File: config.mk
export PLATFORM = ihp-sg13g2
export DESIGN_NAME = mem_ctrl
export DESIGN_NICKNAME = d
export VERILOG_FILES = /design/src/rtl/mem_ctrl.sv
export SDC_FILE = /design/constraint.sdc
export NUM_CORES = 1
export LEC_CHECK = 0
export BUFFER_PORTS_ARGS = -buffer_cell sg13g2_buf_2
export CORE_ASPECT_RATIO = 1.4
export CORE_MARGIN = 20
export CORE_UTILIZATION = 52
export DETAILED_ROUTE_END_ITERATION = 12
export MAX_ROUTING_LAYER = Metal4
export PLACE_DENSITY = 0.83
export SKIP_LAST_GASP = 1
export SYNTH_ARGS = -nofsm -noshare
export SYNTH_HDL_FRONTEND = slang
export SYNTH_SLANG_ARGS = --single-unit
File: constraint.sdc
create_clock -name clk -period 6.7 [get_ports clk]
set_clock_uncertainty 0.2 [all_clocks]
set_input_delay 1.005 -clock clk [delete_from_list [all_inputs] [get_ports clk]]
set_output_delay 1.005 -clock clk [all_outputs]
set_load 0.005 [all_outputs]
File: src/rtl/mem_ctrl.sv
// Byte-wide RAM/IO port arbiter: serialises fetcher word reads and LSB
// loads/stores into per-byte accesses and returns one-cycle done pulses.
module mem_ctrl #(
  parameter int          ADDR_W = 32,
  parameter logic [1:0]  IO_HI  = 2'b11
) (
  input  logic              clk,
  input  logic              rst,
  input  logic              rdy,
  input  logic              in_fetcher_ce,
  input  logic [ADDR_W-1:0] in_fetcher_addr,
  output logic              out_fetcher_ce,
  output logic [31:0]       out_fetcher_data,
  input  logic              in_lsb_ce,
  input  logic              in_lsb_wr,
  input  logic [ADDR_W-1:0] in_lsb_addr,
  input  logic [1:0]        in_lsb_size,
  input  logic [31:0]       in_lsb_data,
  output logic              out_lsb_ce,
  output logic [31:0]       out_lsb_data,
  input  logic              in_clear,
  input  logic [7:0]        mem_din,
  output logic [7:0]        mem_dout,
  output logic [ADDR_W-1:0] mem_a,
  output logic              mem_wr,
  input  logic              io_buffer_full
);
  typedef enum logic [1:0] {IDLE, READ, WRITE} state_t;
  state_t state, state_nx;

  logic              f_v;
  logic [ADDR_W-1:0] f_addr;
  logic              l_v, l_wr;
  logic [ADDR_W-1:0] l_addr;
  logic [1:0]        l_size;
  logic [31:0]       l_data;

  logic              cur_lsb;
  logic [ADDR_W-1:0] cur_addr;
  logic [2:0]        cur_len;
  logic [31:0]       cur_data;
  logic [31:0]       rbuf;
  logic [2:0]        k;
  logic              wr_q;

  logic              lsb_pend, lsb_pend_wr, fetch_pend, start_lsb, start_fetch;
  logic [ADDR_W-1:0] sel_addr;
  logic [1:0]        sel_size;
  logic [2:0]        sel_len;
  logic [31:0]       sel_data;
  logic              io_stall, rd_last, wr_last;
  logic [2:0]        k_inc;
  logic [31:0]       rd_nx;
  logic [7:0]        wbyte;

  // A pulse arriving in IDLE counts as pending immediately; a clear discards
  // it, and also drops a held load but never a held (committed) store.
  always_comb begin
    lsb_pend    = (l_v & (l_wr | ~in_clear)) | (~l_v & in_lsb_ce & ~in_clear);
    lsb_pend_wr = l_v ? l_wr : in_lsb_wr;
    fetch_pend  = ~in_clear & (f_v | in_fetcher_ce);
    start_lsb   = (state == IDLE) & lsb_pend;
    start_fetch = (state == IDLE) & ~lsb_pend & fetch_pend;
    sel_size    = l_v ? l_size : in_lsb_size;
    sel_data    = l_v ? l_data : in_lsb_data;
    sel_addr    = start_lsb ? (l_v ? l_addr : in_lsb_addr)
                            : (f_v ? f_addr : in_fetcher_addr);
    case (sel_size)
      2'b00:   sel_len = 3'd1;
      2'b01:   sel_len = 3'd2;
      default: sel_len = 3'd4;
    endcase
    if (!start_lsb) sel_len = 3'd4;
    io_stall = (state == WRITE) & (cur_addr[17:16] == IO_HI) & io_buffer_full;
    rd_last  = (state == READ) & (k == cur_len);
    wr_last  = (state == WRITE) & ~io_stall & (k == cur_len - 3'd1);
    k_inc    = k + 3'd1;
  end

  // Byte k-1 of a read arrives while the counter reads k.
  always_comb begin
    rd_nx = rbuf;
    case (k)
      3'd1:    rd_nx[7:0]   = mem_din;
      3'd2:    rd_nx[15:8]  = mem_din;
      3'd3:    rd_nx[23:16] = mem_din;
      3'd4:    rd_nx[31:24] = mem_din;
      default: rd_nx = rbuf;
    endcase
    case (k_inc)
      3'd1:    wbyte = cur_data[15:8];
      3'd2:    wbyte = cur_data[23:16];
      3'd3:    wbyte = cur_data[31:24];
      default: wbyte = cur_data[7:0];
    endcase
  end

  always_comb begin
    state_nx = state;
    case (state)
      IDLE: begin
        if (start_lsb)        state_nx = lsb_pend_wr ? WRITE : READ;
        else if (start_fetch) state_nx = READ;
      end
      READ:    if (in_clear || rd_last) state_nx = IDLE;
      WRITE:   if (wr_last) state_nx = IDLE;
      default: state_nx = IDLE;
    endcase
  end

  always_ff @(posedge clk or posedge rst) begin
    if (rst)      state <= IDLE;
    else if (rdy) state <= state_nx;
  end

  always_ff @(posedge clk or posedge rst) begin
    if (rst) begin
      f_v <= 1'b0; f_addr <= '0;
      l_v <= 1'b0; l_wr <= 1'b0; l_addr <= '0; l_size <= 2'b00; l_data <= '0;
      cur_lsb <= 1'b0; cur_addr <= '0; cur_len <= 3'd0; cur_data <= '0;
      rbuf <= '0; k <= 3'd0; wr_q <= 1'b0;
      mem_a <= '0; mem_dout <= 8'h00;
      out_fetcher_ce <= 1'b0; out_fetcher_data <= '0;
      out_lsb_ce <= 1'b0; out_lsb_data <= '0;
    end else if (rdy) begin
      out_fetcher_ce <= 1'b0;
      out_lsb_ce     <= 1'b0;

      if (start_fetch)        f_v <= 1'b0;
      else if (in_clear)      f_v <= 1'b0;
      else if (in_fetcher_ce) begin
        f_v <= 1'b1; f_addr <= in_fetcher_addr;
      end

      if (start_lsb) l_v <= 1'b0;
      else if (in_clear) begin
        if (!l_wr) l_v <= 1'b0;
      end else if (in_lsb_ce) begin
        l_v <= 1'b1; l_wr <= in_lsb_wr; l_addr <= in_lsb_addr;
        l_size <= in_lsb_size; l_data <= in_lsb_data;
      end

      case (state)
        IDLE: begin
          if (start_lsb || start_fetch) begin
            cur_lsb  <= start_lsb;
            cur_addr <= sel_addr;
            cur_len  <= sel_len;
            cur_data <= sel_data;
            rbuf     <= '0;
            k        <= 3'd0;
            mem_a    <= sel_addr;
            if (start_lsb && lsb_pend_wr) begin
              wr_q     <= 1'b1;
              mem_dout <= sel_data[7:0];
            end
          end
        end
        READ: begin
          if (!in_clear) begin
            rbuf <= rd_nx;
            k    <= k_inc;
            if (k_inc < cur_len) mem_a <= cur_addr + ADDR_W'(k_inc);
            if (rd_last) begin
              if (cur_lsb) begin
                out_lsb_ce <= 1'b1; out_lsb_data <= rd_nx;
              end else begin
                out_fetcher_ce <= 1'b1; out_fetcher_data <= rd_nx;
              end
            end
          end
        end
        WRITE: begin
          if (!io_stall) begin
            if (wr_last) begin
              wr_q         <= 1'b0;
              out_lsb_ce   <= 1'b1;
              out_lsb_data <= '0;
            end else begin
              k        <= k_inc;
              mem_a    <= cur_addr + ADDR_W'(k_inc);
              mem_dout <= wbyte;
            end
          end
        end
        default: ;
      endcase
    end
  end

  assign mem_wr = wr_q & rdy & ~io_stall;
endmodule

==> results of run 1 <==
-- layer usage --
metal	track usage, %	vias to the layer above	part of all wire (%)
Metal1	-	6341	-
Metal2	23.8	5826	50
Metal3	16.3	313	46
Metal4	0.324	0	3.7
Metal5	-	-	0
-- cell families (layout without fill, tap and decap cells) --
group | count (synthesis) | in the layout | share of synthesized area, %
AND/OR/NAND/NOR | 479 | 479 | 14.4
AO/OA/AOI/OAI | 324 | 324 | 11.5
flip-flops | 313 | 313 | 53.4
multiplexers | 234 | 234 | 14.8
buffers and inverters | 179 | 510 | 4.64
XOR/XNOR | 27 | 27 | 1.36
-- worst min path at each step --
stage	from	end	slack, ns	depth (start not counted)
after floorplan	rbuf[16]	rbuf[16]	0.06	2
after global placement	rbuf[21]	rbuf[21]	0.07	2
after detailed placement	rbuf[19]	rbuf[19]	0.08	2
after CTS	rbuf[19]	rbuf[19]	0.08	2
after global routing	cur_data[19]	cur_data[19]	0.09	2
final	rbuf[19]	rbuf[19]	0.08	2
-- worst register-to-register path, stage delays in order (launching register included) --
cell and delay (ns):
dfrbpq_1 0.19, buf_1 0.12, nor2_1 0.16, o21ai_1 0.21, o21ai_1 0.16, nand2b_1 0.17
buf_1 0.19, buf_1 0.18, buf_1 0.19, buf_1 0.19, buf_1 0.24, mux2_1 0.21
-- report_power, final --
group	internal (mW)	switching, mW
Sequential	3.55	0.314
Clock	0.985	0.529
Combinational	0.981	1.12
-- Yosys cell counts, drive strengths merged --
library cell / n
and4: 2
nor3: 28
and3: 4
nand3: 34
xor2: 1
or2: 5
o21ai: 158
or4: 2
a21o: 14
nor2b: 90
buf: 126
xnor2: 26
nor4: 5
a22oi: 26
mux2: 234
dfrbpq: 313
a221oi: 45
nand2b: 61
nand4: 26
nand2: 135
inv: 53
or3: 3
and2: 30
a21oi: 81
nor2: 54
-- through the flow --
step / cell area [um^2] / total power [mW]
3_3_place_gp: 31000 / 5.89
4_1_cts: 33100 / 7.50
2_1_floorplan: 28700 / 5.32
5_1_grt: 33100 / 7.84
6_report: 33100 / 7.48
3_5_place_dp: 31000 / 5.97
-- state kept, by name (all words and copies together) (netlist names) --
register	cells
l_addr	32
l_v	1
l_size	2
out_lsb_data	32
wr_q	1
mem_dout	8
out_lsb_ce	1
k	3
cur_lsb	1
rbuf	32
l_wr	1
state	2
f_v	1
cur_addr	32
cur_data	32
out_fetcher_data	32
mem_a	32
l_data	32
out_fetcher_ce	1
cur_len	3
f_addr	32
-- area by class of cell --
class	count	area, um^2
sequential	313	15300
fill	2579	20800
clock buffer	50	2070
clock inverter	1	5.44
inverter	53	288
timing repair buffer	406	3350
multi-input combinational	1064	12100
==> key figures, run 1 <==
Layout
  • Share of cells above drive strength 1: ~15%
  • Syn-to-layout area delta: 15.2%
  • Fin util: about three fifths
  • N_diodes: 0
  • Final nets: about 2000
  • Commonest non-fill, non-tap cells in the layout: dfrbpq_1 (313), mux2_1 (234), buf_2 (220)
  • Post-route insts no fill: between 1500 and 2000
  • Most common cell after layout, fill and taps aside: dfrbpq_1

Setup path
  • Crit path from: in_lsb_ce
  • R2R Path End: cur_addr[11]
  • Cells along the critical path: buf_2 > nor2_1 > o21ai_1 > o21ai_1 > nand2b_1 > buf_1 > buf_1 > buf_1 > buf_1 > buf_1 > mux2_1
  • Crit path kind: in -> reg
  • Flop2flop setup slack: between 4 and 5 ns
  • Reg2reg path depth: 11
  • CP required: around 6.7 ns
  • CP max-delay cell: buf_1
  • CP delay by family, top: buffers and inverters
  • Critical path depth: 11
  • Reg2reg start: l_v
  • CP startpoint kind: primary input
  • Worst setup EP type: flop
  • Crit path top cell by count: buf_1
  • WP buf/inv: 6
  • CP max FO: 8
  • Critical Path AT: 2.97 ns
  • Crit path largest cell delay: 0.24 ns
  • CP endpoint: cur_addr[11]

Timing
  • Hold Vio Cnt, Final: 0
  • Fin Hold WS: ~0.083 ns
  • Post-route setup slack: approximately 3.7 ns
  • Setup violators final: 0
  • Worst-Margin Slew: between 0.7 and 0.8 ns
  • Slew headroom: 69.8%
  • FMAX: between 300 and 400 MHz
  • RSZ-0062 raised after global routing: no
  • Total negative slack: 0 ns
  • Final Slew Violations: 0
  • Tmin final: just under 3 ns
  • Final period utilization: 44.5%
  • Pins over their fanout limit: 0

Route
  • Vias: roughly 12000
  • Wire length on Metal3: roughly 27000 um
  • DRC Markers: 0
  • Iteration-0 DRC Markers: between 700 and 800
  • Routed WL: roughly 58000 um
  • Routed len/inst: about 31 um
  • Vias/cell: approximately 6.6
  • DR pass1 iterations: 5
  • Metal4 wire len: between 2000 and 2500 um
  • Post-route ant nets: 0
  • DRT Metal2 WL: approximately 29000 um

Placement
  • Placed insts: between 1500 and 2000
  • GP Congestion: approximately 0.71
  • Hpwl dp: about 47000 um
  • Port-buffer cells: 220
  • Place WS: 3.47 ns

Pwr
  • Worst VDD drop: 0.00446 V
  • Leak: roughly 1600 nW
  • Cell Pwr Density: around 230 nW/um^2

Synthesis
  • Synth top area share: between 50% and 60%
  • Distinct cells, synth: 31
  • Cell count after synthesis: 1556
  • Yosys warns: 1
  • Synth area leader: dfrbpq_1
  • Syn nets: between 1500 and 2000
  • Syn Area/Cell: roughly 18 um^2
  • Synth area leaders: dfrbpq_1 (53%), mux2_1 (15%), o21ai_1 (5.0%)
  • Synth Register Bits: 313
  • Sequential cell area fraction in the yosys report: roughly 53%
  • Synthesized area: between 20000 and 30000 um^2

Clock tree
  • Setup Buffers After CTS: 0
  • CTS root buffer: buf_8
  • CTS tree: built
  • Post-CTS Resized: 0
  • # H-tree levels: 3
  • Clk slew on worst S/H paths: roughly 0.03 ns
  • Clock sink count: 313
  • Clk buf depth: 3
  • Cts hold-fix bufs: 0
  • Num CTS Buffers: 49
  • Clk Latency, worst-skew pair: about 0.31 ns

Die
  • Rows: 72
  • Die Height: 318 um
  • Die X: roughly 240 um
  • DIE AREA: around 76000 um^2
  • Initial Util: between 50 and 60%
  • Core Region: 54000 um^2
  • Tap Count: 0
  • Num ports: ~220

GRT
  • Gr usage total: a little over an eighth
  • Initial antenna violation count: 0
  • Largest net degree at the start of global routing: 9
  • Global-route wire length before repair: 89600 um
  • Vias in the first global route: between 10000 and 15000
  • Grt ovf: 0

Flow run
  • MaxCap Viol Count: 0

Worst hold path
  • Type of the worst min-delay path: reg -> reg

Status
  • Status: finished, final reports clean
Power figures use the tool's default switching activity.
==> inputs of run 2 (changes only) <==
--- a/config.mk
+++ b/config.mk
@@ -5,13 +5,14 @@
 export SDC_FILE = /design/constraint.sdc
 export NUM_CORES = 1
 export LEC_CHECK = 0
+export ABC_AREA = 1
 export BUFFER_PORTS_ARGS = -buffer_cell sg13g2_buf_2
 export CORE_ASPECT_RATIO = 1.4
 export CORE_MARGIN = 20
-export CORE_UTILIZATION = 52
+export CORE_UTILIZATION = 58
 export DETAILED_ROUTE_END_ITERATION = 12
 export MAX_ROUTING_LAYER = Metal4
-export PLACE_DENSITY = 0.83
+export PLACE_DENSITY = 0.88
 export SKIP_LAST_GASP = 1
 export SYNTH_ARGS = -nofsm -noshare
 export SYNTH_HDL_FRONTEND = slang
==> constraint.sdc (replaced) <==
create_clock -name clk -period 2.81 [get_ports clk]
set_clock_uncertainty 0.2 [all_clocks]
set_input_delay 0.4215 -clock clk [delete_from_list [all_inputs] [get_ports clk]]
set_output_delay 0.4215 -clock clk [all_outputs]
set_load 0.005 [all_outputs]
==> run 2 against run 1 <==
Critical endpoint is now mem_a[1]. Largest power group unchanged. Cell count grew 20%. The flow now finishes with violations (setup timing). Sequential cell count unchanged. Combinational power up 120%. Synthesized area shrank 3.3%.
==> key figures, run 2 <==
Timing
  • Hold Vio Cnt, Final: 0
  • Tmin final: 2.96 ns
  • FMAX: 338 MHz
  • Final period utilization: 105%
  • Pins over their fanout limit: 0
  • Setup violators final: 5
  • RSZ-0062 raised after global routing: yes
  • Post-route setup slack: -0.149 ns
  • Slew headroom: 78.1%
  • Final Slew Violations: 0
  • Worst-Margin Slew: between 0.5 and 0.6 ns

Synthesis
  • Syn Area/Cell: 15.3 um^2
  • Top_reg_cell synth: dfrbpq_1
  • Synth cell count leaders: o21ai_1 (347), dfrbpq_1 (313), nand2_1 (309), inv_1 (246), nor2_1 (157)
  • Syn nets: slightly below 2000
  • Distinct cells, synth: 30
  • Cell count after synthesis: 1819
  • Sequential cell area fraction in the yosys report: between 50% and 60%
  • Synth area leader: dfrbpq_1
  • Synth top area share: 55.2%
  • Synthesized area: approximately 28000 um^2
  • Yosys warns: 1
  • Synth area leaders: dfrbpq_1 (55%), o21ai_1 (11%), nand2_1 (8.1%)
  • Synth Register Bits: around 310
  • Most used standard cell by instance count after synthesis: o21ai_1

Pwr
  • Total Power: 17.2 mW
  • Cell Pwr Density: about 520 nW/um^2
  • Leak: roughly 1100 nW
  • Worst VDD drop: 0.0104 V

GRT
  • Gr usage total: about 16%
  • Initial antenna violation count: 0
  • Grt ovf: 0
  • Global-route wire length before repair: ~94000 um
  • Vias in the first global route: roughly 14000
  • Largest net degree at the start of global routing: 9

Setup path
  • R2R Path End: mem_a[1]
  • CP max FO: 5
  • Crit path kind: reg -> reg
  • Reg2reg start: k[1]
  • Crit path largest cell delay: ~0.21 ns
  • CP startpoint kind: flop
  • CP delay by family, top: buffers and inverters
  • CP max-delay cell: dfrbpq_2
  • Flop2flop setup slack: -0.15 ns
  • Critical Path AT: 2.93 ns
  • Reg2reg path depth: 32
  • CP required: roughly 2.8 ns
  • WP buf/inv: 25
  • Worst setup EP type: flop
  • Crit path top cell by count: buf_1

Placement
  • Hpwl dp: between 40000 and 50000 um
  • GP Congestion: 0.721
  • Port-buffer cells: 220
  • Placed insts: 2152
  • Placed inst area: 30600 um^2
  • Place WS: -0.00598 ns

Worst hold path
  • Hold EP: cur_data[1]
  • Type of the worst min-delay path: reg -> reg
  • Worst hold start: cur_data[1]
  • Hold path depth: 2

Die
  • Num ports: about 220
  • Core Region: 46800 um^2
  • Rows: 67
  • Tap Count: 0
  • Initial Util: between 50% and 60%
  • Die Height: around 300 um
  • Die X: around 220 um
  • DIE AREA: roughly 67000 um^2

Clock tree
  • Clk buf depth: 3
  • Num CTS Buffers: between 40 and 50
  • CTS root buffer: buf_8
  • Clk slew on worst S/H paths: ~0.030 ns
  • Clk Latency, worst-skew pair: between 0.3 and 0.4 ns
  • CTS tree: built
  • Clock sink count: 313
  • # H-tree levels: 3

Route
  • Vias/cell: 6.45
  • Routed len/inst: between 20 and 30 um
  • Iteration-0 DRC Markers: ~1100
  • DR pass1 iterations: 4
  • DRC Markers: 0
  • Vias: between 10000 and 15000
  • Routed WL: about 64000 um
  • Post-route ant nets: 0

Layout
  • Share of cells above drive strength 1: approximately 13%
  • Syn-to-layout area delta: 19.3%
  • Cell area after layout: between 30000 and 40000 um^2
  • N_diodes: 0
  • Commonest non-fill, non-tap cells in the layout: o21ai_1 (347), dfrbpq_1 (311), nand2_1 (307)
  • Post-route insts no fill: 2268
  • Most common cell after layout, fill and taps aside: o21ai_1
  • Filler cell count: about 2000
  • Final nets: 2382

Flow run
  • MaxCap Viol Count: 0

Status
  • Failing checks: setup timing
  • Status: finished, violations left
[run 2: cell types whose count changed after synthesis, moves of 81 or more]
cell	before	now
inv_1	53	246
o21ai_1	158	347
mux2_1	234	46
nand2_1	135	309
nor2_1	54	157
nor2b_1	90	9
[run 2: worst max path at each step]
| stage | start | to | slack (ns) | cells past startpoint |
|---|---|---|---|---|
| after CTS | k[0] | mem_a[31] | 0.02 | 19 |
| final | k[1] | mem_a[1] | -0.15 | 32 |
| after detailed placement | k[0] | mem_a[31] | -0.006 | 18 |
| after global routing | k[1] | mem_a[15] | -0.31 | 24 |
| after floorplan | k[1] | mem_a[31] | 0.02 | 23 |
| after global placement | k[0] | mem_a[31] | 0.10 | 18 |
[run 2: final cells by class]
cell class                 instances  area, um^2  share of cell area (%)
sequential                       313       15300                    46.3
inverter                         249        1370                    4.13
clock buffer                      50        2070                    6.25
multi-input combinational       1142       10200                    30.8
timing repair buffer             513        4160                    12.5
clock inverter                     1        5.44                  0.0164
[run 2: worst register-to-register path, delay by kind of cell (launching register included)]
kind | cells | stage delay [ns]
flops | 1 | 0.21
xor+xnor | 2 | 0.28
simple gates | 2 | 0.18
compound gates | 3 | 0.21
buf+inv | 25 | 1.75
[run 2: metal layers]
| metal | global-route usage [%] | wire length (um) |
|---|---|---|
| Metal5 | - | 0 |
| Metal3 | 16.5 | 25100 |
| Metal2 | 30.5 | 31700 |
| Metal4 | 2.30 | 7090 |
[run 2: through the flow]
stage	hold WS (ns)	utilization, %	TNS, ns
after floorplan	0.0668	-	0
after global placement	0.0771	65.3	0
after detailed placement	0.0809	65.3	-0.00598
after CTS	0.0756	69.8	0
after global routing	0.0753	70.9	-2.68
final	0.0897	70.9	-0.310
[run 2: cells by family (layout without fill, tap and decap cells)]
family / after synthesis / count (layout) / share of synthesized area [%]
AO/OA/AOI/OAI: 520 / 520 / 17.2
flip-flops: 313 / 313 / 55.2
buffers and inverters: 364 / 813 / 8.12
AND/OR/NAND/NOR: 559 / 559 / 15.6
XOR/XNOR: 17 / 17 / 0.888
multiplexers: 46 / 46 / 3.00
[run 2: timing repair]
item,4_1_cts,5_1_grt
pin swaps,2,7
hold buffers,0,0
gates resized for setup,0,8
setup buffers,2,65
setup endpoints to repair,3,9
[run 2: report_power, final]
| part | total (mW) | internal [mW] | switching, mW |
|---|---|---|---|
| Clock | 3.61 | 2.35 | 1.26 |
| Combinational | 4.55 | 1.74 | 2.81 |
| Sequential | 9.03 | 8.37 | 0.663 |
| Total | 17.2 | 12.5 | 4.74 |
==> inputs of run 3 (changes only) <==
==> constraint.sdc (replaced) <==
create_clock -name clk -period 3.1 [get_ports clk]
set_clock_uncertainty 0.2 [all_clocks]
set_input_delay 0.465 -clock clk [delete_from_list [all_inputs] [get_ports clk]]
set_output_delay 0.465 -clock clk [all_outputs]
set_load 0.005 [all_outputs]
==> run 3 against run 2 <==
The flow still finishes with violations (setup timing). Power down 11%. Non-clock buffer count down 65. Worst hold slack worse by 0.0010 ns. Final area down 1.5%. First-iteration DRC count down 6.0%. Largest cell class unchanged. Utilization down 1.1 points.
==> key figures, run 3 (same netlist as run 2, synthesis figures left out) <==
Setup path
  • CP max FO: 8
  • Worst setup EP type: flop
  • Crit path kind: reg -> reg
  • CP startpoint kind: flop
  • Critical Path AT: between 3 and 4 ns
  • Crit path largest cell delay: between 0.2 and 0.25 ns
  • CP max-delay cell: dfrbpq_2
  • CP required: ~3.1 ns
  • Cells along the critical path: xnor2_1 > nor2_2 > a21oi_2 > nand2_2 > nand4_1 > nor3_2 > nand4_1 > nor3_2 > nand4_1 > buf_2 > nor3_2 > nand4_1 > buf_2 > nor3_2 > nand4_1 > buf_2 > nor3_2 > nand2_1 > nand2_1 > nand3_1 > a21oi_1

Timing
  • Final period utilization: 101%
  • Pins over their fanout limit: 0
  • Hold Vio Cnt, Final: 0
  • Final Slew Violations: 0
  • RSZ-0062 raised after global routing: yes
  • Setup violators final: 2
  • Post-route setup slack: -0.0246 ns
  • Total negative slack: -0.0269 ns
  • FMAX: around 320 MHz
  • Tmin final: around 3.1 ns
  • Slew headroom: a little under three quarters
  • Worst-Margin Slew: 0.708 ns
  • Fin Hold WS: just under 0.09 ns

Die
  • Die X: 225 um
  • Tap Count: 0
  • Initial Util: between 50% and 60%
  • Die Height: around 300 um
  • Num ports: 221
  • Rows: 67
  • DIE AREA: between 60000 and 70000 um^2
  • Core Region: between 40000 and 50000 um^2

GRT
  • Vias in the first global route: ~13000
  • Global-route wire length before repair: just over 90000 um
  • Largest net degree at the start of global routing: 9
  • Gr usage total: between 10% and 20%
  • Initial antenna violation count: 0
  • Grt ovf: 0

Route
  • Post-route ant nets: 0
  • Iteration-0 DRC Markers: 1042
  • Routed len/inst: about 28 um
  • Routed WL: between 60000 and 70000 um
  • DRC Markers: 0
  • Vias/cell: 6.45
  • DR pass1 iterations: 5
  • Vias: between 10000 and 15000

Flow run
  • MaxCap Viol Count: 0

Layout
  • FF/Latch Area: around 15000 um^2
  • Commonest non-fill, non-tap cells in the layout: o21ai_1 (347), dfrbpq_1 (310), nand2_1 (308)
  • Final nets: around 2300
  • Share of cells above drive strength 1: 13.4%
  • N_diodes: 0
  • Filler cell count: 2064
  • Syn-to-layout area delta: 17.5%
  • Most common cell after layout, fill and taps aside: o21ai_1
  • Footprint of the multi-input gates: 10200 um^2

Clock tree
  • Clock sink count: 313
  • CTS tree: built
  • Num CTS Buffers: 49
  • Cts hold-fix bufs: 0
  • Clk slew on worst S/H paths: roughly 0.02 ns
  • CTS root buffer: buf_8
  • Clk Latency, worst-skew pair: 0.31 ns
  • Clk buf depth: 3
  • # H-tree levels: 3

Placement
  • GP Congestion: 0.721
  • Port-buffer cells: 220
  • Hpwl dp: ~48000 um

Pwr
  • Cell Pwr Density: between 400 and 500 nW/um^2
  • Worst VDD drop: a little over 0.008 V
  • Leak: 1120 nW

Status
  • Status: finished, violations left
  • Failing checks: setup timing

Worst hold path
  • Type of the worst min-delay path: reg -> reg
## run 3: changes by cell type in the layout (fill, tap and decap cells not counted)
cell,change
buf_2,-5
dfrbpq_2,+1
nand2_1,+1
nor2_1,+2
buf_1,-60
buf_4,+1
nor2b_1,+1
dfrbpq_1,-1
nor2_2,-2
nand2_2,-1
nor2b_2,-1
buf_8,-1
## run 3: stage by stage
stage	utilization, %	power, mW	area [um^2]	setup WS (ns)	cells
6_report	69.8	15.3	32700	-0.0246	2203
3_3_place_gp	65.1	11.8	30500	0.128	2138
4_1_cts	69.6	15.3	32600	0.0243	2193
3_5_place_dp	65.1	12.0	30500	-0.169	2138
5_1_grt	69.8	16.0	32700	-0.210	2203
2_1_floorplan	-	10.5	27800	0.306	1819
## run 3: worst paths after layout
kind,to,slack (ns),startpoint,cells past startpoint
max in group asynchronous,mem_a[8],1.58,rst,6
hold reg to reg,f_addr[20],0.09,f_addr[20],2
min in group asynchronous,rbuf[12],0.37,rst,3
hold / removal,f_addr[20],0.09,f_addr[20],2
setup / recovery,mem_a[31],-0.02,k[0],21
setup reg to reg,mem_a[31],-0.02,k[0],21
## run 3: cell type report
cell class	count	area share, %
clock buffer	50	6.34
clock inverter	1	0.0167
inverter	249	4.19
multi-input combinational	1142	31.2
sequential	313	47.0
timing repair buffer	448	11.2
## run 3: repair_timing
item,CTS,global route
resized for setup,0,5
endpoints found under the setup margin,7,7
pin swaps,2,11
setup buffers,4,10
## run 3: report_power, final
part	switching, mW	internal (mW)
clock network	1.14	2.13
registers	0.596	7.59
logic	2.43	1.46
total	4.17	11.2
## run 3: worst max-delay path, delay by kind of cell, from the launching register on
kind	cells	cell delay, ns
simple gates	15	1.90
buf+inv	3	0.39
flops	1	0.22
compound gates	2	0.13
xor+xnor	1	0.16
## run 3: per-layer routing
metal	GRT usage, %	routed length [um]	share of wire [%]
Metal4	1.29	5910	9.7
Metal2	30.8	30400	50
Metal5	-	0	0
Metal3	16.4	24800	41
